## config.mk

```make
export PLATFORM = asap7
export DESIGN_NAME = barrett_param_gen_32b
export DESIGN_NICKNAME = d
export VERILOG_FILES = /design/src/rtl/barrett_pkg.sv /design/src/rtl/lzc32.sv /design/src/rtl/barrett_param_gen_32b.sv
export SDC_FILE = /design/constraint.sdc
export NUM_CORES = 1
export LEC_CHECK = 0
export ABC_AREA = 0
export BUFFER_PORTS_ARGS = -buffer_cell BUFx2_ASAP7_75t_R
export CAP_MARGIN = 20
export CORE_MARGIN = 1
export CORE_UTILIZATION = 61
export CORNER = TC
export CTS_CLUSTER_DIAMETER = 10
export CTS_CLUSTER_SIZE = 8
export DETAILED_ROUTE_END_ITERATION = 10
export PLACE_DENSITY = 0.83
export SYNTH_ARGS = -nofsm -noshare
export SYNTH_HDL_FRONTEND = slang
export SYNTH_SLANG_ARGS = --single-unit
```

## constraint.sdc

```tcl
# times in ps, capacitances in fF
create_clock -name iClk -period 895 [get_ports iClk]
set_input_delay 179 -clock iClk [delete_from_list [all_inputs] [get_ports iClk]]
set_output_delay 179 -clock iClk [all_outputs]
set_load 1 [all_outputs]
```

## src/rtl/barrett_pkg.sv

```systemverilog
// rtl/barrett_pkg.sv - shared widths and state type for the Barrett parameter generator
package barrett_pkg;

    localparam int DATA_W = 32;
    localparam int K_W    = 6;
    localparam int U_W    = 64;

    typedef enum logic [2:0] {
        ST_IDLE  = 3'd0,
        ST_CALCK = 3'd1,
        ST_DIV   = 3'd2,
        ST_DONE  = 3'd3,
        ST_ERR   = 3'd4
    } state_e;

endpackage

```

## src/rtl/lzc32.sv

```systemverilog
// rtl/lzc32.sv - combinational 32-bit leading-zero counter (32 for a zero input)
module lzc32 (
    input  logic [31:0] data_i,
    output logic [5:0]  count_o
);

    // Scan upward so the highest set bit is the last one to write the count
    always_comb begin
        count_o = 6'd32;
        for (int i = 0; i < 32; i++) begin
            if (data_i[i]) begin
                count_o = 6'(31 - i);
            end
        end
    end

endmodule

```

## src/rtl/barrett_param_gen_32b.sv

```systemverilog
// rtl/barrett_param_gen_32b.sv - computes k = bitlen(M) and U = floor(2^(2k)/M) for a Barrett multiplier
module barrett_param_gen_32b
    import barrett_pkg::*;
#(
    parameter int DATA_W = barrett_pkg::DATA_W,
    parameter int K_W    = barrett_pkg::K_W,
    parameter int U_W    = barrett_pkg::U_W
) (
    input  logic              iClk,
    input  logic              iRst,
    input  logic              iStart,
    input  logic              iClr,
    input  logic [DATA_W-1:0] iMod,
    output logic              oBusy,
    output logic              oDone,
    output logic              oErr,
    output logic [K_W-1:0]    oK,
    output logic [U_W-1:0]    oU
);

    state_e              state_q, state_d;
    logic [DATA_W-1:0]   m_q, m_d;
    logic [K_W-1:0]      k_q, k_d;
    logic [K_W:0]        cnt_q, cnt_d;
    logic [DATA_W:0]     rem_q, rem_d;
    logic [U_W-1:0]      quo_q, quo_d;
    logic [K_W-1:0]      ok_q, ok_d;
    logic [U_W-1:0]      ou_q, ou_d;
    logic                err_q, err_d;

    logic [5:0]          lzc_cnt;
    logic [K_W:0]        k_wide;
    logic [DATA_W:0]     rem_shift;
    logic [DATA_W:0]     rem_sub;
    logic                rem_ge;
    logic [U_W-1:0]      quo_next;

    lzc32 u_lzc (
        .data_i  (m_q),
        .count_o (lzc_cnt)
    );

    // Bit length of the latched modulus, and one restoring-division step.
    // The dividend 2^(2k) has only its top bit set, which enters on the first DIV cycle.
    always_comb begin
        k_wide    = (K_W+1)'(DATA_W) - (K_W+1)'(lzc_cnt);
        rem_shift = {rem_q[DATA_W-1:0], (cnt_q == {k_q, 1'b1})};
        rem_ge    = (rem_shift >= {1'b0, m_q});
        rem_sub   = rem_shift - {1'b0, m_q};
        quo_next  = {quo_q[U_W-2:0], rem_ge};
    end

    // Next-state and datapath updates; results are written only on entry to DONE or ERR
    always_comb begin
        state_d = state_q;
        m_d     = m_q;
        k_d     = k_q;
        cnt_d   = cnt_q;
        rem_d   = rem_q;
        quo_d   = quo_q;
        ok_d    = ok_q;
        ou_d    = ou_q;
        err_d   = err_q;
        case (state_q)
            ST_IDLE: begin
                if (iStart) begin
                    if (iMod < DATA_W'(2)) begin
                        state_d = ST_ERR;
                        ok_d    = '0;
                        ou_d    = '0;
                        err_d   = 1'b1;
                    end else begin
                        state_d = ST_CALCK;
                        m_d     = iMod;
                    end
                end
            end
            ST_CALCK: begin
                k_d     = k_wide[K_W-1:0];
                cnt_d   = {k_wide[K_W-1:0], 1'b1};
                rem_d   = '0;
                quo_d   = '0;
                state_d = ST_DIV;
            end
            ST_DIV: begin
                rem_d = rem_ge ? rem_sub : rem_shift;
                quo_d = quo_next;
                cnt_d = cnt_q - 1'b1;
                if (cnt_q == (K_W+1)'(1)) begin
                    state_d = ST_DONE;
                    ok_d    = k_q;
                    ou_d    = quo_next;
                    err_d   = 1'b0;
                end
            end
            ST_DONE, ST_ERR: begin
                state_d = ST_IDLE;
            end
            default: begin
                state_d = ST_IDLE;
            end
        endcase
        // Abort wins over everything, including a same-cycle start, and keeps the last results
        if (iClr) begin
            state_d = ST_IDLE;
            ok_d    = ok_q;
            ou_d    = ou_q;
            err_d   = err_q;
        end
    end

    // State and datapath registers, cleared asynchronously
    always_ff @(posedge iClk or posedge iRst) begin
        if (iRst) begin
            state_q <= ST_IDLE;
            m_q     <= '0;
            k_q     <= '0;
            cnt_q   <= '0;
            rem_q   <= '0;
            quo_q   <= '0;
            ok_q    <= '0;
            ou_q    <= '0;
            err_q   <= 1'b0;
        end else begin
            state_q <= state_d;
            m_q     <= m_d;
            k_q     <= k_d;
            cnt_q   <= cnt_d;
            rem_q   <= rem_d;
            quo_q   <= quo_d;
            ok_q    <= ok_d;
            ou_q    <= ou_d;
            err_q   <= err_d;
        end
    end

    assign oBusy = (state_q != ST_IDLE);
    assign oDone = (state_q == ST_DONE) || (state_q == ST_ERR);
    assign oErr  = err_q;
    assign oK    = ok_q;
    assign oU    = ou_q;

endmodule

```

# Word level (Yosys, flattened, before mapping)
# Index checks and enable logic that the tools add are counted.
[op_classes]
n_addsub = 3
n_lt_le_gt_ge = 2
n_eq_ne = 11
mux = 53
bitwise_logic = 2
reduce_logical = 8
[ops]
columns = ["op", "count"]
rows = [
  ["$mux 6", 35],
  ["$mux 64", 3],
  ["$pmux 64 s2", 1],
  ["$pmux 63 s2", 1],
  ["$pmux 32 s2", 1],
  ["$ge 33x32->1", 1],
  ["$lt 32x2->1 const B", 1],
  ["$mux 32", 1],
  ["$sub 32x32->32", 1],
  ["$pmux 7 s2", 1],
  ["$mux 3", 4],
  ["$pmux 6 s2", 1],
  ["$pmux 3 s3", 1],
  ["$eq 7x1->1 const B", 1],
  ["$eq 7x7->1", 1],
  ["$sub 7x1->7 const B", 1],
  ["$eq 3x2->1 const B", 2],
  ["$ne 2x2->1 const B", 3],
  ["$ne 3x3->1 const B", 2],
  ["$sub 6x6->6 const A", 1],
  ["$reduce_and 5->1", 1],
  ["$reduce_bool 2->1", 2],
  ["$eq 3x1->1 const B", 1],
  ["$eq 3x3->1 const B", 1],
  ["other kinds (8)", 11],
]
[totals]
reg_bits = 214
in_bits = 36
elab_cells = 88

# Logic depth before layout (Yosys ltp)
[depth]
depth_word = 34
ltp_mapped = 21
ltp_nobuf = 20

# Hierarchy
# A second synthesis with hierarchy kept.
[unflattened]
hier_cells = 1272
area_unflattened_um2 = 186.172
[by_module_without_submodules]
columns = ["mod", "instances", "cells_each", "area_each_um2", "seq_area_each_um2"]
rows = [
  ["barrett_param_gen_32b", 1, 1197, 179.567, 81.123],
  ["lzc32", 1, 75, 6.605, 0.000],
]

# Least setup slack after synthesis
# Ideal clock, no wire load.
[synth_path]
kind = "reg2reg"
startpoint = "register cnt_q[1]"
endpoint = "register rem_q[25]"
arrival_ps = 686.5
path_slack_ps = 180.9
stages_incl_launch_ff = 22
synth_period_minus_slack_ps = 714.1
path_cell_list = "DFFASRHQNx1 -> XNOR2x2 -> AND4x1 -> AND4x1 -> OR2x2 -> FAx1 -> FAx1 -> FAx1 -> FAx1 -> OR2x2 -> AO221x1 -> AO221x1 -> AND4x1 -> NOR2x1 -> OAI21x1 -> AOI221x1 -> OA211x2 -> OAI21x1 -> BUFx6f -> OA21x2 -> XNOR2x2 -> OAI22x1"
[synth_between]
elab_chain_cells = 4
[synth_rtl]
columns = ["item", "line", "text"]
rows = [
  ["start: declaration", "barrett_param_gen_32b.sv:24", "logic [K_W:0] cnt_q, cnt_d;"],
  ["start signal: assignment", "barrett_param_gen_32b.sv:128", "cnt_q <= cnt_d;"],
  ["$eq 7x7->1 *", "barrett_param_gen_32b.sv:47", "rem_shift = {rem_q[DATA_W-1:0], (cnt_q == {k_q, 1'b1})};"],
  ["$sub 32x32->32 / $ge 33x32->1 (equally long branches)", "barrett_param_gen_32b.sv:49, barrett_param_gen_32b.sv:48", ""],
  ["$mux 32 *", "barrett_param_gen_32b.sv:86", "rem_d = rem_ge ? rem_sub : rem_shift;"],
  ["$pmux 32 s2 *", "barrett_param_gen_32b.sv:64", "case (state_q)"],
  ["end signal: assignment", "barrett_param_gen_32b.sv:129", "rem_q <= rem_d;"],
  ["end: declaration", "barrett_param_gen_32b.sv:25", "logic [DATA_W:0] rem_q, rem_d;"],
]
# Mark *: on every way between the ends. The rest lies on a longest branch, timed or not.
# A chain may end at the register's enable or synchronous reset.

# Worst setup path after layout
[layout_path]
startpoint = "register k_q[5]"
endpoint = "register rem_q[12]"
[layout_between]
elab_chain_cells = 4
[layout_rtl]
columns = ["item", "line", "text"]
rows = [
  ["start: declaration", "barrett_param_gen_32b.sv:23", "logic [K_W-1:0] k_q, k_d;"],
  ["start signal: assignment", "barrett_param_gen_32b.sv:127", "k_q <= k_d;"],
  ["$eq 7x7->1 *", "barrett_param_gen_32b.sv:47", ""],
  ["$sub 32x32->32 / $ge 33x32->1 (equally long branches)", "barrett_param_gen_32b.sv:49, barrett_param_gen_32b.sv:48", ""],
  ["$mux 32 *", "barrett_param_gen_32b.sv:86", ""],
  ["$pmux 32 s2 *", "barrett_param_gen_32b.sv:64", ""],
]
# Marked as above.

==> results.txt <==
----------------------------------------------------
[Logic synthesis]
  Flip-flop cell with the highest count after synthesis ... DFFASRHQNx1_ASAP7_75t_R
  Library cells used by synthesis ... 37
  Average cell area after synthesis ... 0.151 µm²
  Number of storage elements in the synthesis netlist ... 214
  Post-Synthesis Cells ... 1149
  Sequential cell area fraction in the yosys report ... 46.7%
  Netlist area before placement ... 174 µm²
  Share of flip-flops with an asynchronous set or reset ... 100%
  Synth warn ... 1

[Worst setup path]
  Max incr delay on CP ... 72 ps
  Cell repeated most along the worst path ... FAx1_ASAP7_75t_R
  Combined buffer and inverter count along the critical path ... 1
  Arrival time of data at the critical path endpoint ... 900 ps
  Slowest cell on the critical path ... DFFASRHQNx1_ASAP7_75t_R
  Required @ worst endpoint ... 987 ps
  Startpoint-to-endpoint class of the critical path ... flip-flop to flip-flop
  Chain of cells forming the critical path ... XNOR2x2 -> AND4x1 -> AND4x1 -> OR2x2 -> FAx1 -> FAx1 -> FAx1 -> FAx1 -> OR2x2 -> AO221x1 -> AO221x1 -> AND4x1 -> NOR2x1 -> OAI21x1 -> AOI221x1 -> OA211x2 -> OAI21x1 -> BUFx3 -> AND2x2 -> XNOR2x2 -> AO22x2
  Critical path's top delay family ... simple AND/OR/NAND/NOR gates
  Crit path capture type ... flip-flop
  Startpoint types ... flip-flop
  CP max FO ... 28

[Die]
  Die Outline Area ... 357 µm²
  Die Span X ... 18.9 µm
  Initial core utilization ... 61.7%
  Floorplan core area ... 282 µm²
  Top Ports ... 109
  Die Height ... 18.9 µm
  Row count ... 62

[Power]
  Sum of internal, switching and leakage power ... 661 µW
  Cell-internal power ... 433 µW
  Worst ir drop on vdd ... 0.00119 V
  Combinational fraction of design power ... 27.0%
  NetSw ... 229 µW
  Static Leak ... 0.136 µW
  Switching Fraction ... 34.6%
  Cell Pwr Density ... 3380 nW/µm²
  Sequential share of power ... 41.8%
  Proportion of power drawn by the clock network ... 31.2%

[Clock network]
  Sink count of the clock tree ... 214
  CTS tree ... built
  Number of buffers inserted by post-CTS setup repair ... 0
  Maximum buffer depth of the clock tree ... 3
  Buffer cell driving the clock tree root ... BUFx4_ASAP7_75t_R
  Clock buffer count from CTS ... 30
  Insertion delay of the later-clocked pin in the worst-skew pair ... 104 ps
  Post-cts gate resize count ... 0
  H-tree depth ... 1
  Clock-pin slew on the worst setup and hold paths ... 15 ps
  Hold bufs inserted after CTS ... 0

[STA]
  Clock skew after layout ... 7.90 ps
  Measured slew at the worst slew-check pin ... 270 ps
  RSZ-0062 raised after global routing ... no
  Fmax ... 1.24 GHz
  Number of hold violations in the final report ... 0
  Period minus WS final ... 808 ps
  Worst-case setup margin in the final layout ... 87.2 ps
  Final slew viol count ... 0
  Total Negative Setup Slacks ... 0 ps
  Final setup fails ... 0
  Worst slew slack as a fraction of its limit ... 15.6%
  Period Utilization, post-route ... 90.3%

[Min path]
  Class of the worst hold path ... flip-flop to flip-flop

[Detailed routing]
  Detailed-route via count ... 11766
  Final routed DRC violation total ... 0
  Remaining antenna violation count after routing ... 0
  Count of TritonRoute iterations in the first routing pass ... 4
  Average wire per standard cell ... 2.06 µm
  Average via count per standard cell ... 7.53
  Number of DRC markers after the initial detailed-route iteration ... 326
  Final WL ... 3210 µm

[Run]
  Max-cap violations ... 0

[Layout]
  End-of-flow core utilization ... 69.3%
  N_diodes ... 0
  Layout cell share with drive strength beyond 1 ... 24.7%
  Area taken by flip-flops and latches ... 81.1 µm²
  Fill cells ... 1413
  Nets@finish ... 1478
  Total area of multi-input combinational cells ... 80.0 µm²
  Leading cell types in the layout, fill and taps excluded ... 214 x DFFASRHQNx1_ASAP7_75t_R, 214 x TIEHIx1_ASAP7_75t_R, 151 x INVx1_ASAP7_75t_R
  Area growth from synthesis to layout ... 12.4%

[Place]
  Number of port buffers ... 108
  Pre-CTS worst setup slack ... 102 ps
  Half-perimeter wire length after detailed placement ... 2270 µm
  Routability congestion estimate ... 0.578

[Outcome]
  Run status ... finished clean

[Global routing]
  All-Layer GR Usage ... 10.9%
  Pin count of the biggest net entering global routing ... 183
  Number of global-route vias before repair ... 10837
  Sum of overflow across all layers after global routing ... 0
  Wire length of the first global-routing pass ... 5280 µm

----------------------------------------------------
-- area by class of cell --
type,instances,area share [%]
clock buffers,31,2.66
tie cells,214,4.79
repair buffers,119,4.61
clock inverters,1,0.179
multi-input cells,704,40.9
flip-flops and latches,214,41.5
inverters,155,3.51
well taps,124,1.85
-- per-stage QoR --
stage	instances	cell area, µm²	hold WS [ps]
final	1562	196	55.2
after global routing	1562	196	57.0
after CTS	1562	196	55.2
after detailed placement	1530	190	56.4
after global placement	1530	190	56.2
after floorplan	1362	183	54.8
-- flip-flops by register name (all words and copies together) (netlist names) --
name     flops
quo_q       63
m_q         32
k_q          6
oErr         1
oK           6
cnt_q        7
state_q      3
rem_q       32
oU          64
-- routing by layer --
metal / track usage, % / wire length [µm]
M5: 2.18 / 91
M3: 22.6 / 1640
M6: 0 / 0
M4: 2.23 / 357
M2: 26.1 / 1120
M7: 0 / 0
-- power groups by stage --
stage	logic (µW)	clock network, µW	registers, µW
final	179	206	276
after global routing	188	218	279
after CTS	179	209	276
after detailed placement	178	0	280
after global placement	176	0	279
after floorplan	156	0	267
-- cell families after synthesis --
kind of cell,share of synthesized area [%]
flops,46.7
buf+inv,7.32
other cells,0.0252
compound gates,23.5
fa+ha+maj,1.90
xor+xnor,6.28
simple gates,14.3
-- path summary, 6_finish.rpt --
path	start	endpoint	slack, ps	cells past startpoint
min in group asynchronous	iRst	oU[16]	90	2
max reg2reg	k_q[5]	rem_q[12]	87	21
max in group asynchronous	iRst	rem_q[18]	646	3
min	quo_q[53]	quo_q[54]	55	1
max	k_q[5]	rem_q[12]	87	21
min reg2reg	quo_q[53]	quo_q[54]	55	1
-- synth_stat cells, types with 4 or more instances --
master / count / area [µm²]
BUFx2_ASAP7_75t_R: 65 / 4.74
OAI21x1_ASAP7_75t_R: 71 / 8.28
BUFx3_ASAP7_75t_R: 5 / 0.437
BUFx6f_ASAP7_75t_R: 5 / 0.729
NAND2x1_ASAP7_75t_R: 58 / 5.07
AO32x1_ASAP7_75t_R: 25 / 2.92
DFFASRHQNx1_ASAP7_75t_R: 214 / 81.1
AO21x1_ASAP7_75t_R: 88 / 7.70
OA21x2_ASAP7_75t_R: 48 / 4.90
OR5x1_ASAP7_75t_R: 6 / 0.700
OAI22x1_ASAP7_75t_R: 69 / 10.1
AO22x2_ASAP7_75t_R: 6 / 0.875
AO221x1_ASAP7_75t_R: 11 / 1.60
AND3x1_ASAP7_75t_R: 23 / 2.01
NAND3x1_ASAP7_75t_R: 20 / 3.21
AND4x1_ASAP7_75t_R: 17 / 1.74
INVx1_ASAP7_75t_R: 152 / 6.65
FAx1_ASAP7_75t_R: 4 / 0.816
MAJx2_ASAP7_75t_R: 19 / 2.49
AND2x2_ASAP7_75t_R: 38 / 3.32
XOR2x2_ASAP7_75t_R: 9 / 1.44
OR3x1_ASAP7_75t_R: 71 / 6.21
OR4x1_ASAP7_75t_R: 10 / 1.02
AOI21x1_ASAP7_75t_R: 7 / 0.816
AO22x1_ASAP7_75t_R: 9 / 1.18
NOR2x1_ASAP7_75t_R: 7 / 0.612
XNOR2x2_ASAP7_75t_R: 58 / 9.30
OA211x2_ASAP7_75t_R: 12 / 1.40
OR2x2_ASAP7_75t_R: 8 / 0.700
No activity file was read; power rests on OpenSTA's default activity.
